--- src/rtl/count_seq_pkg.sv ---
// +----------------------------------------------------------------------------+
// | Module   : count_seq_pkg                                                   |
// | Purpose  : Shared state encoding and default sizing for count_sequencer.   |
// | Revision : 1.0 - initial release                                           |
// +----------------------------------------------------------------------------+
`default_nettype none

package count_seq_pkg;

    localparam int DEF_WIDTH = 4;
    localparam int DEF_INIT  = 0;

    localparam logic [1:0] S_IDLE  = 2'd0;
    localparam logic [1:0] S_RUN   = 2'd1;
    localparam logic [1:0] S_PAUSE = 2'd2;
    localparam logic [1:0] S_DONE  = 2'd3;

endpackage

`default_nettype wire

--- src/rtl/count_core.sv ---
// +----------------------------------------------------------------------------+
// | Module   : count_core                                                      |
// | Purpose  : Loadable up-counter with enable; load has priority over enable. |
// | Revision : 1.0 - initial release                                           |
// +----------------------------------------------------------------------------+
`default_nettype none

module count_core
    import count_seq_pkg::*;
#(
    parameter int WIDTH = DEF_WIDTH
) (
    input  logic             clk,
    input  logic             rst,
    input  logic             load,
    input  logic [WIDTH-1:0] load_val,
    input  logic             en,
    output logic [WIDTH-1:0] q
);

    logic [WIDTH-1:0] cnt_q;
    logic [WIDTH-1:0] cnt_d;

    always_comb begin
        cnt_d = cnt_q;
        if (load) begin
            cnt_d = load_val;
        end else if (en) begin
            cnt_d = cnt_q + WIDTH'(1);
        end
    end

    always_ff @(posedge clk or negedge rst) begin
        if (!rst) begin
            cnt_q <= '0;
        end else begin
            cnt_q <= cnt_d;
        end
    end

    assign q = cnt_q;

endmodule

`default_nettype wire

--- src/rtl/count_sequencer.sv ---
// +----------------------------------------------------------------------------+
// | Module   : count_sequencer                                                 |
// | Purpose  : Start/pause/abort controlled count window around count_core.    |
// |            COUNT_SEQ_AUTO_RELOAD_EN: DONE restarts the run instead of idling|
// | Revision : 1.0 - initial release                                           |
// +----------------------------------------------------------------------------+
`default_nettype none

module count_sequencer
    import count_seq_pkg::*;
#(
    parameter int WIDTH = DEF_WIDTH,
    parameter int INIT  = DEF_INIT
) (
    input  logic             clk,
    input  logic             rst,
    input  logic             start,
    input  logic [WIDTH-1:0] limit,
    input  logic             pause,
    input  logic             abort,
    output logic [WIDTH-1:0] q,
    output logic             busy,
    output logic             done
);

    localparam logic [WIDTH-1:0] INIT_V = WIDTH'(INIT);

    logic [1:0]       state_q, state_d;
    logic [WIDTH-1:0] lim_q, lim_d;
    logic             busy_q, busy_d;
    logic             done_q, done_d;

    logic             core_load;
    logic [WIDTH-1:0] core_load_val;
    logic             core_en;

    always_comb begin
        state_d       = state_q;
        lim_d         = lim_q;
        core_load     = 1'b0;
        core_load_val = INIT_V;
        core_en       = 1'b0;

        if (abort) begin
            // An idle abort also swallows a coincident start.
            if (state_q != S_IDLE) begin
                state_d       = S_IDLE;
                core_load     = 1'b1;
                core_load_val = '0;
            end
        end else begin
            case (state_q)
                S_IDLE: begin
                    if (start) begin
                        lim_d     = limit;
                        core_load = 1'b1;
                        state_d   = (limit == INIT_V) ? S_DONE : S_RUN;
                    end
                end
                S_RUN, S_PAUSE: begin
                    // Terminal value is held for one cycle before DONE, so done trails q==lim.
                    if (pause) begin
                        state_d = S_PAUSE;
                    end else if (q == lim_q) begin
                        state_d = S_DONE;
                    end else begin
                        core_en = 1'b1;
                        state_d = S_RUN;
                    end
                end
                S_DONE: begin
`ifdef COUNT_SEQ_AUTO_RELOAD_EN
                    core_load = 1'b1;
                    state_d   = S_RUN;
`else
                    state_d   = S_IDLE;
`endif
                end
                default: begin
                    state_d = S_IDLE;
                end
            endcase
        end

`ifdef COUNT_SEQ_AUTO_RELOAD_EN
        busy_d = (state_d != S_IDLE);
`else
        busy_d = (state_d == S_RUN) || (state_d == S_PAUSE);
`endif
        done_d = (state_d == S_DONE);
    end

    always_ff @(posedge clk or negedge rst) begin
        if (!rst) begin
            state_q <= S_IDLE;
            lim_q   <= '0;
            busy_q  <= 1'b0;
            done_q  <= 1'b0;
        end else begin
            state_q <= state_d;
            lim_q   <= lim_d;
            busy_q  <= busy_d;
            done_q  <= done_d;
        end
    end

    count_core #(
        .WIDTH (WIDTH)
    ) u_core (
        .clk      (clk),
        .rst      (rst),
        .load     (core_load),
        .load_val (core_load_val),
        .en       (core_en),
        .q        (q)
    );

    assign busy = busy_q;
    assign done = done_q;

endmodule

`default_nettype wire
--- config.mk ---
export PLATFORM = ihp-sg13g2
export DESIGN_NAME = count_sequencer
export DESIGN_NICKNAME = d
export VERILOG_FILES = /design/src/rtl/count_seq_pkg.sv /design/src/rtl/count_core.sv /design/src/rtl/count_sequencer.sv
export SDC_FILE = /design/constraint.sdc
export NUM_CORES = 1
export LEC_CHECK = 0
export ABC_AREA = 1
export BUFFER_PORTS_ARGS = -buffer_cell sg13g2_buf_1
export CAP_MARGIN = 20
export CORE_AREA = 20 20 83 86
export CTS_CLUSTER_SIZE = 5
export DETAILED_ROUTE_END_ITERATION = 16
export DIE_AREA = 0 0 103 106
export GPL_TIMING_DRIVEN = 1
export MAX_ROUTING_LAYER = Metal4
export SETUP_SLACK_MARGIN = 0.02
export SLEW_MARGIN = 20
export SYNTH_ARGS = -nofsm -noshare
export SYNTH_HDL_FRONTEND = slang
export SYNTH_SLANG_ARGS = --single-unit
--- constraint.sdc ---
create_clock -name clk -period 1.02 [get_ports clk]
set_clock_uncertainty 0.15 [all_clocks]
set_input_delay 0.204 -clock clk [delete_from_list [all_inputs] [get_ports clk]]
set_output_delay 0.204 -clock clk [all_outputs]
set_load 0.005 [all_outputs]
**Word-level counts from Yosys, hierarchy flattened**

Cells that the tools add are included.

- Register bits: 12
- Input bits: 9
- Output and inout bits: 6
- Word-level logic and storage cells: 38

- $add $sub $neg: 1
- Equality and inequality tests: 7
- Muxes and demuxes: 17
- Bitwise gates (word level): 1
- Reduce and logical (&&, ||, !) cells: 7

Operators with widths:

| operator | count |
|---|---|
| 2-to-1 mux 2 bit | 6 |
| == test 2 bit, second input constant | 4 |
| 2-to-1 mux 1 bit | 8 |
| 2-to-1 mux 4 bit | 2 |
| case mux 2 bit (3 select lines) | 1 |
| adder 4 x 1 -> 4 bit, second input constant | 1 |
| == test 2 x 1 -> 1 bit, second input constant | 2 |
| == test 4 bit | 1 |
| logical NOT 4 bit | 1 |
| nonzero test 2 bit | 2 |
| AND reduction 3 bit | 1 |
| logical NOT 2 bit | 1 |
| OR reduction 2 bit | 1 |
| logical OR 1 bit | 1 |
| inverter 1 bit | 1 |

**Depth between registers and ports, before layout**

Gate-level depths: netlist of the first run.

- Depth after elaboration: 7
- Depth in mapped cells: 8
- Mapped depth without buffers: 8

**Cells and area by module**

Synthesis of the first run repeated with hierarchy kept, for this count alone.

- Cells, all modules: 69
- Area, all modules: 1166.5 sq um

By module, submodules not included:

| module | times used | cells each | area an instance (sq um) |
|---|---|---|---|
| count_sequencer | 1 | 42 | 751.2 |
| count_core | 1 | 27 | 415.4 |

**Worst setup path after synthesis of the first run**

OpenSTA, ideal clock, no wires.

- Kind: in2reg
- Start point: in abort
- End point: reg done_q (netlist: done)
- Library setup time: 0.117 ns
- Arrival time: 0.684 ns
- Required time: 0.753 ns
- Path slack: 0.069 ns
- Cell stages on the path: 6
- Path buffers: 1
- Path through: inv_1 > nand3_1 > buf_4 > nand3b_1 > nand2_2 > and2_1

- Longest elaborated chain between the ends: 2

RTL lines:

| element | line | text |
|---|---|---|
| from (decl) | count_sequencer.sv:20 | `input logic abort,` |
| 2-to-1 mux 2 bit | count_sequencer.sv:44 | `if (abort) begin` |
| net state_d[1] | count_sequencer.sv:28 | `logic [1:0] state_q, state_d;` |
| == test 2 bit | count_sequencer.sv:90 | `done_d = (state_d == S_DONE);` |
| net done_d | count_sequencer.sv:31 | `logic done_q, done_d;` |
| to (signal assigned) | count_sequencer.sv:103 | `done_q <= done_d;` |
| to (decl) | count_sequencer.sv:31 |  |

The timed path passes the listed nets, and every way through them passes these cells.
A chain may end at the register's enable or synchronous reset.

**Worst setup path after layout of the first run**

- Start point: reg state_q[0]
- End point: reg u_core.cnt_q[0] (netlist: u_core.q[0])

- Longest elaborated chain between the ends: 5

RTL lines:

| element | line | text |
|---|---|---|
| from (decl) | count_sequencer.sv:28 |  |
| from (signal assigned) | count_sequencer.sv:100 | `state_q <= state_d;` |
| == test 2 x 1 -> 1 bit or == test 2 bit (tied branches) | count_sequencer.sv:52 | `case (state_q)` |
| OR reduction 2 bit | count_sequencer.sv:52 |  |
| 2-to-1 mux 1 bit | count_sequencer.sv:52 |  |
| 2-to-1 mux 1 bit | count_sequencer.sv:44 |  |
| nonzero test 2 bit (no line) | n/a |  |
| to (signal assigned) | count_core.sv:37 | `cnt_q <= cnt_d;` |
| to (decl) | count_core.sv:21 | `logic [WIDTH-1:0] cnt_q;` |

Parallel ways exist; a longest one is shown, timed or not.

==> impl_metrics.csv, run 1 <==
group,metric,value,unit
outcome,status,"finished, final reports clean",
layout,diodes,0,
clock_network,cts_buffers,3,
place,io_buffers,14,
drt,wl,1770,µm
synthesis,syn_nets,75,
clock_network,cts-htree-levels,1,
floorplan,rows,16,
pwr,p_leak,0.155,µW
synthesis,ys_ff_latch,12,
drt,ant_nets,0,
global_route,first_global_vias,492,
layout,area_growth,22.0,%
worst_hold_path,worstHoldPathType,"in2reg",
timing,relSlewSlack,93.9,%
floorplan,core,3770,µm²
floorplan,n_tap_cell,0,
timing,final.period_utilization,99.0,%
drt,drc,0,
global_route,grt_pass1_wl,2980,µm
clock_network,root_buffer,"buf_2",
timing,worst-slew-pin-transition,152,ps
setup_path,regToRegSetupSlack,10,ps
timing,rsz0062_at_grt,"yes",
clock_network,clock_path_buffers,2,
setup_path,crit_path_end,"u_core.q[0]",
synthesis,ys_seq_area_share,53.2,%
setup_path,crit_start,"state_q[0]",
synthesis,synthTopCellsByArea,"dfrbpq_1 (53%), nand2_1 (6.6%), mux2_2 (5.4%), xor2_1 (5.3%), inv_1 (4.9%)",
drt,wl_per_cell,18.6,µm
setup_path,reg2reg_from,"state_q[0]",
pwr,power_density,835,nW/µm²
synthesis,syn_avg_cell_area,16.7,µm²
pwr,peakVddDrop,0.00351,V
clock_network,cts_tree,"built",
place,place.gp.congestion,0.600,
pwr,p_total,1130,µW
drt,routed_via_density,4.99,
synthesis,synth.area.mux_share,5.42,%
global_route,antenna_found_initial,0,
drt,firstDrtPassIters,3,
place,dp_hpwl,1450,µm
clock_network,clk_pin_slew,60,ps
clock_network,clock-sinks,12,
synthesis,yosys.area.top_type,"dfrbpq_1",
synthesis,synth-simple-area-share,21.0,%
floorplan,die-area,10900,µm²
synthesis,yosys.area_share.xor_xnor,9.20,%
setup_path,critPathArrivalTime,910,ps
drt,metal3_length,717,µm
drt,drtIter0Drc,13,
timing,fin_worst_hold_slack,72.6,ps
synthesis,synth-compound-area-share,4.93,%
synthesis,netlist_area,1100,µm²
floorplan,io_pins,15,
timing,hold_viol_final,0,
run,maxCapViolCount,0,
setup_path,startpoint_type,"flip-flop",
global_route,grt_max_degree,9,
floorplan,die_w,103,µm
drt,metal4_length,13,µm
clock_network,ctsHoldBuffers,0,
timing,period_minus_slack,1010,ps
layout,layout-drive-gt1-share,24.2,%
layout,layoutNonFillerInstCount,95,
floorplan,initial_core_util,29.3,%
synthesis,synthDistinctLibCells,17,
setup_path,ff2ff_path_depth,7,
drt,wl_metal2,1040,µm
synthesis,synth_comb_area_leader,"simple AND/OR/NAND/NOR gates",
synthesis,synth_top_area_share,53.2,%
global_route,track_usage,3.56,%
timing,finalSetupViolations,0,
synthesis,ys_warn_count,1,
setup_path,worstPathRequired,920,ps
clock_network,clk_latency,160,ps
layout,fin_util,35.7,%
setup_path,r2r_end,"u_core.q[0]",
setup_path,cp_max_fo,3,
timing,fmax,991,MHz
place,dp_cells,86,
setup_path,cp-end-kind,"flip-flop",
timing,drv_fanout,0,
layout,fin_nets,106,
global_route,overflow,0,
floorplan,die_h,106,µm
timing,slew_viol_final,0,
drt,vias,474,
setup_path,crit_type,"reg2reg",
synthesis,syn-instance-count,66,
==> kinds of logic (layout without fill, tap and decap cells) <==
family / Yosys count / count (layout)
AOI/OAI and AO/OA: 6 / 6
xor gates and xnor gates: 7 / 7
buffers and inverters: 11 / 40
DFF: 12 / 12
muxes: 3 / 3
and+or+nand+nor: 27 / 27
==> report_power, final <==
group,switching (µW),internal [µW]
clock network,87.2,58.8
logic,101,112
registers,29.1,737
==> placed cells by master (no fill, tap or decap) <==
| master | instances |
|---|---|
| dfrbpq_2 | 4 |
| xor2_1 | 4 |
| nand4_1 | 1 |
| nor2_2 | 2 |
| dfrbpq_1 | 8 |
| nand2b_2 | 1 |
| buf_1 | 24 |
| o21ai_1 | 6 |
| buf_2 | 6 |
| nand3_1 | 4 |
| inv_1 | 9 |
| mux2_2 | 3 |
| nor3_1 | 1 |
| nand3b_1 | 1 |
| nand2_2 | 6 |
| and2_1 | 1 |
| inv_2 | 1 |
| xnor2_1 | 3 |
| nor2_1 | 4 |
| nand2_1 | 6 |
==> repair_timing <==
action | in CTS | in global routing
setup buffers | 2 | 5
pin swaps | 3 | 6
gates resized for setup | 6 | 6
endpoints found under the setup margin | 9 | 10
==> worst min path at each step <==
stage                     cells past startpoint       end  startpoint  slack, ps
after detailed placement                      2  lim_q[1]    lim_q[1]        150
after CTS                                     3  lim_q[1]    limit[1]         70
final                                         3  lim_q[1]    limit[1]         70
after floorplan                               2  lim_q[1]    lim_q[1]        130
after global routing                          3  lim_q[1]    limit[1]         90
after global placement                        2  lim_q[1]    lim_q[1]        150
==> layer usage <==
layer	track usage (%)	share of wire, %
Metal5	-	0
Metal4	0	0.74
Metal3	3.46	41
Metal2	7.26	59
==> flip-flops by register name, summed over array words and instances, names as in the netlist <==
name	cells
state_q	2
u_core.q	4
done	1
lim_q	4
busy	1
==> layout make-up <==
| cell class | instances | area (µm²) |
|---|---|---|
| inverter | 10 | 56.2 |
| fill | 257 | 2430 |
| sequential | 12 | 595 |
| clock buffer | 3 | 27.2 |
| multi-input combinational | 43 | 468 |
| timing repair buffer | 27 | 201 |
==> critical path, cell delays in order (launching register included) <==
cell and delay, ps:
dfrbpq_2 210, nor2_2 40, inv_1 30, nand3_1 120
nor2_2 90, nand2_2 90, xnor2_1 100, nor2_1 50
==> per-stage QoR <==
step,area (µm²),setup slack (ps),setup TNS [ps]
after global placement,1240,-35.5,-201
after detailed placement,1240,-42.4,-319
after floorplan,1100,69.1,0
final,1350,10.5,0
after CTS,1300,7.30,0
after global routing,1350,-80.6,-340
==> synth_stat cells (all sizes together) <==
master / instances
nor3: 1
nand2b: 1
xor2: 4
dfrbpq: 12
and2: 1
nand3b: 1
nand2: 12
o21ai: 6
inv: 10
nand3: 4
nor2: 6
mux2: 3
xnor2: 3
nand4: 1
buf: 1
No activity file was read; power rests on OpenSTA's default activity.
==> run 2, diff against run 1 <==
--- a/config.mk
+++ b/config.mk
@@ -12,7 +12,7 @@
 export CTS_CLUSTER_SIZE = 5
 export DETAILED_ROUTE_END_ITERATION = 16
 export DIE_AREA = 0 0 103 106
-export GPL_TIMING_DRIVEN = 1
+export GPL_TIMING_DRIVEN = 0
 export MAX_ROUTING_LAYER = Metal4
 export SETUP_SLACK_MARGIN = 0.02
 export SLEW_MARGIN = 20
==> run 2 against run 1 <==
The flow now finishes with violations (setup timing). Combinational power is 9.4% higher. Critical path depth unchanged. Core utilization up 1.2 points. Design area is 3.2% higher. Sequential cell count is the same. Sequential power grew 0.5%. Fmax decreased by 7.5%. Wire length rose by 15%. Power up 2.0%. Final cell count increased by 2.1%. Largest cell class unchanged. First-iteration DRC count rose to 2.6 times the previous value. Count of clock-buffer cells in the layout unchanged.
==> impl_metrics.csv, run 2 (synthesis results as in run 1) <==
group,metric,value,unit
timing,drv_fanout,0,
global_route,first_global_vias,560,
timing,fmax,916,MHz
place,io_buffers,14,
setup_path,critPathArrivalTime,980,ps
place,dp_hpwl,1500,µm
worst_hold_path,worstHoldPathType,"in2reg",
layout,fin_util,36.9,%
floorplan,die_w,103,µm
timing,finalSetupViolations,10,
layout,diodes,0,
layout,layoutNonFillerInstCount,97,
floorplan,die_h,106,µm
clock_network,clock_path_buffers,2,
drt,routed_via_density,5.13,
layout,final_area,1390,µm²
outcome,status,"complete, but fails checks",
drt,vias,498,
layout,mostFrequentLayoutCell,"buf_1",
drt,wl,2040,µm
floorplan,core,3770,µm²
setup_path,max_stage_delay,200,ps
drt,ant_nets,0,
drt,drc,0,
clock_network,cts-htree-levels,1,
layout,multi_input_area,461,µm²
timing,period_minus_slack,1090,ps
worst_hold_path,hold_path.startpoint,"limit[1]",
setup_path,cp_max_fo,3,
layout,fin_nets,108,
floorplan,n_tap_cell,0,
setup_path,crit_start,"state_q[0]",
timing,worst-slew-pin-transition,215,ps
layout,final_cell_mix,"buf_1 (26), inv_1 (9), nand2_1 (9), dfrbpq_1 (7), o21ai_1 (6)",
clock_network,cts_tree,"built",
floorplan,initial_core_util,29.3,%
outcome,violations,"setup timing",
timing,relSlewSlack,91.4,%
global_route,track_usage,3.98,%
setup_path,crit_chain,"buf_1 -> nand2_1 -> nand3_1 -> nor2_2 -> nand2_2 -> xnor2_1 -> nor2_1",
setup_path,startpoint_type,"flip-flop",
clock_network,clock-sinks,12,
place,dp_slack,-192,ps
layout,fill_cells,264,
global_route,antenna_found_initial,0,
floorplan,die-area,10900,µm²
layout,layout-drive-gt1-share,22.7,%
layout,seq_area,597,µm²
setup_path,crit_type,"reg2reg",
layout,area_growth,25.9,%
clock_network,clk_pin_slew,60,ps
clock_network,cts_buffers,3,
timing,hold_viol_final,0,
run,maxCapViolCount,0,
setup_path,reg2reg_from,"state_q[0]",
setup_path,cp-end-kind,"flip-flop",
place,dp_cells,83,
drt,firstDrtPassIters,4,
pwr,power_density,825,nW/µm²
clock_network,root_buffer,"buf_2",
pwr,p_leak,0.151,µW
timing,setup_slack,-71.9,ps
timing,slew_viol_final,0,
timing,final.period_utilization,107,%
place,placement.cell_area,1230,µm²
global_route,overflow,0,
floorplan,rows,16,
global_route,grt_max_degree,9,
floorplan,io_pins,15,
setup_path,slowest_stage,"dfrbpq_2",
timing,rsz0062_at_grt,"yes",
pwr,p_total,1150,µW
global_route,grt_pass1_wl,3330,µm
clock_network,clk_latency,160,ps
drt,wl_per_cell,21.0,µm
drt,drtIter0Drc,34,
clock_network,ctsHoldBuffers,0,
setup_path,worstPathRequired,910,ps
pwr,peakVddDrop,0.00421,V
place,place.gp.congestion,0.600,
==> run 2: changes by cell type in the layout (fill, tap and decap cells not counted), moves of 2 or more <==
cell,previous run,this run
buf_2,6,3
nand2_2,6,3
nand2_1,6,9
buf_8,0,2
buf_1,24,26
==> run 2: final timing paths <==
| check | to | slack [ps] | cells past startpoint |
|---|---|---|---|
| max in group asynchronous | lim_q[0] | 390 | 2 |
| min | lim_q[1] | 70 | 3 |
| max reg2reg | u_core.q[0] | -70 | 7 |
| max | u_core.q[0] | -70 | 7 |
| min in group asynchronous | state_q[1] | 210 | 2 |
| min reg2reg | lim_q[1] | 160 | 2 |
==> run 2: area by class of cell <==
class,count,area share [%]
clock buffers,3,1.96
flip-flops and latches,12,42.9
plain buffers,1,1.04
repair buffers,28,16.9
multi-input cells,43,33.1
inverters,10,4.04
==> run 2: repair_timing <==
| action | CTS | global route |
|---|---|---|
| setup buffers | 6 | 5 |
| gates cloned | 0 | 0 |
| gates resized for setup | 10 | 4 |
| pin swaps | 6 | 6 |
| hold endpoints to repair | 0 | 0 |
| endpoints found under the setup margin | 10 | 11 |
==> run 2: metrics by stage <==
| stage | hold WS [ps] | setup TNS [ps] |
|---|---|---|
| 2_1_floorplan | 125 | 0 |
| 3_3_place_gp | 141 | -150 |
| 3_5_place_dp | 148 | -1270 |
| 4_1_cts | 71.0 | -130 |
| 5_1_grt | 75.0 | -1050 |
| 6_report | 70.5 | -405 |
==> run 2: critical path, delay by kind of cell, from the launching register on <==
family | cells | cell delay, ps
AND/OR/NAND/NOR | 5 | 440
flip-flops | 1 | 200
XOR/XNOR | 1 | 110
buffers and inverters | 1 | 70
==> run 2: routing by layer <==
layer | part of all wire, % | track usage, % | wire length, µm | vias up
Metal5 | 0 | - | 0 | -
Metal4 | 1.8 | 0 | 36 | 0
Metal3 | 39 | 3.72 | 802 | 8
Metal2 | 59 | 8.32 | 1200 | 211
Metal1 | - | - | - | 279
==> run 2: report_power, final <==
part / total (µW) / internal, µW / switching, µW
Clock: 144 / 58.7 / 85.5
Combinational: 233 / 123 / 109
Sequential: 771 / 736 / 34.5
==> run 3, diff against run 2 <==
==> constraint.sdc (replaced) <==
create_clock -name clk -period 1.1 [get_ports clk]
set_clock_uncertainty 0.15 [all_clocks]
set_input_delay 0.22 -clock clk [delete_from_list [all_inputs] [get_ports clk]]
set_output_delay 0.22 -clock clk [all_outputs]
set_load 0.005 [all_outputs]
==> run 3 against run 2 <==
Via count increased by 2.4%. Core utilization is 0.58 points higher. Sequential power is 7.1% lower. Critical endpoint unchanged. The run now ends clean. Worst hold slack improved by 17 ps. Largest cell class unchanged. Worst setup slack better by 84 ps. First-iteration DRC count fell by 26%. Global-route usage is 0.14 points lower.
==> impl_metrics.csv, run 3 (synthesis results as in run 1) <==
group,metric,value,unit
outcome,status,"finished, final reports clean",
timing,period_minus_slack,1090,ps
drt,drtIter0Drc,25,
setup_path,cp-end-kind,"flip-flop",
setup_path,ff2ff_path_depth,7,
floorplan,rows,16,
drt,wl,2030,µm
timing,rsz0062_at_grt,"yes",
clock_network,ctsHoldBuffers,0,
layout,area_growth,27.9,%
place,dp_hpwl,1500,µm
layout,diodes,0,
floorplan,initial_core_util,29.3,%
clock_network,clk_pin_slew,60,ps
setup_path,worstPathRequired,990,ps
setup_path,critPathArrivalTime,980,ps
worst_hold_path,worstHoldPathType,"in2reg",
timing,final.period_utilization,98.9,%
setup_path,crit_family,"simple AND/OR/NAND/NOR gates",
global_route,overflow,0,
drt,drc,0,
timing,drv_fanout,0,
setup_path,r2r_end,"u_core.q[0]",
global_route,grt_pass1_wl,3230,µm
drt,metal4_length,18,µm
place,placement.cell_area,1230,µm²
drt,firstDrtPassIters,4,
timing,fmax,919,MHz
setup_path,crit_chain,"buf_1 -> nand2_2 -> nand3_1 -> nor2_2 -> nand2_2 -> xnor2_1 -> nor2_1",
global_route,track_usage,3.84,%
pwr,p_sw_share,19.9,%
timing,hold_viol_final,0,
run,maxCapViolCount,0,
clock_network,clock_path_buffers,2,
floorplan,die-area,10900,µm²
setup_path,path_buf_inv,1,
drt,wl_per_cell,20.7,µm
drt,wl_metal2,1190,µm
pwr,seqPwrFrac,67.1,%
clock_network,clk_latency,160,ps
pwr,combPwrFrac,20.3,%
floorplan,n_tap_cell,0,
timing,fin_setup_tns,0,ps
global_route,antenna_found_initial,0,
setup_path,crit_path_end,"u_core.q[0]",
drt,metal3_length,828,µm
setup_path,max_stage_delay,200,ps
layout,fin_nets,109,
setup_path,cp_max_fo,3,
setup_path,crit_start,"state_q[0]",
setup_path,crit_type,"reg2reg",
layout,final_cell_mix,"buf_1 (27), inv_1 (9), dfrbpq_1 (7)",
pwr,switchingPower,213,µW
clock_network,clock-sinks,12,
clock_network,root_buffer,"buf_2",
timing,slew_viol_final,0,
clock_network,cts-htree-levels,1,
clock_network,cts_tree,"built",
pwr,p_int,853,µW
clock_network,cts_buffers,3,
setup_path,cpMostUsedCell,"nand2_2",
global_route,grt_max_degree,9,
pwr,p_clk_share,12.6,%
place,io_buffers,14,
timing,finalSetupViolations,0,
drt,routed_via_density,5.20,
drt,ant_nets,0,
timing,setup_slack,12.1,ps
setup_path,regToRegSetupSlack,10,ps
layout,mostFrequentLayoutCell,"buf_1",
setup_path,slowest_stage,"dfrbpq_2",
layout,layout-drive-gt1-share,24.5,%
pwr,p_leak,0.151,µW
place,place.gp.congestion,0.600,
layout,final_area,1410,µm²
setup_path,startpoint_type,"flip-flop",
drt,vias,510,
setup_path,crit_cells,7,
pwr,power_density,754,nW/µm²
floorplan,die_w,103,µm
global_route,first_global_vias,542,
timing,worst-slew-pin-transition,210,ps
floorplan,io_pins,15,
floorplan,die_h,106,µm
setup_path,reg2reg_from,"state_q[0]",
place,dp_slack,-128,ps
timing,relSlewSlack,91.6,%
floorplan,core,3770,µm²
pwr,peakVddDrop,0.00362,V
layout,fin_util,37.5,%
## run 3: layout make-up
cell class / count / area (µm²)
sequential: 12 / 597
multi-input combinational: 43 / 468
clock buffer: 3 / 27.2
timing repair buffer: 29 / 250
inverter: 10 / 56.2
fill: 255 / 2360
buffer: 1 / 14.5
## run 3: power by group through the flow
stage          combinational, µW  clock (µW)  sequential [µW]
3_3_place_gp                 160           0              720
5_1_grt                      240         156              721
3_5_place_dp                 170           0              722
4_1_cts                      182         137              714
2_1_floorplan                121           0              713
6_report                     216         134              716
## run 3: metal layers
layer   up-vias  GRT usage, %  part of all wire [%]
Metal5        -             -                     0
Metal1      280             -                     -
Metal4        0             0                  0.89
Metal3        6          3.75                    41
Metal2      224          7.82                    58
## run 3: worst min-delay path by stage
stage | startpoint | slack, ps | endpoint | cells past startpoint
2_1_floorplan | lim_q[1] | 130 | lim_q[1] | 2
3_3_place_gp | lim_q[1] | 140 | lim_q[1] | 2
3_5_place_dp | lim_q[1] | 150 | lim_q[1] | 2
4_1_cts | limit[1] | 90 | lim_q[1] | 3
5_1_grt | limit[1] | 90 | lim_q[1] | 3
6_report | limit[1] | 90 | lim_q[1] | 3
## run 3: tightest hold or removal path, delay by kind of cell
kind	cells	cell delay, ps
buf+inv	2	90
compound gates	1	60
## run 3: timing repair
action	4_1_cts	5_1_grt
setup buffers	3	9
gates cloned	0	0
pin swaps	3	7
endpoints found under the setup margin	6	7
gates resized for setup	5	11
## run 3: stage by stage
| step | std cells | power (µW) | hold slack, ps |
|---|---|---|---|
| 2_1_floorplan | 66 | 834 | 125 |
| 3_3_place_gp | 80 | 880 | 141 |
| 3_5_place_dp | 83 | 892 | 148 |
| 4_1_cts | 89 | 1030 | 87.0 |
| 5_1_grt | 98 | 1120 | 92.8 |
| 6_report | 98 | 1070 | 87.5 |
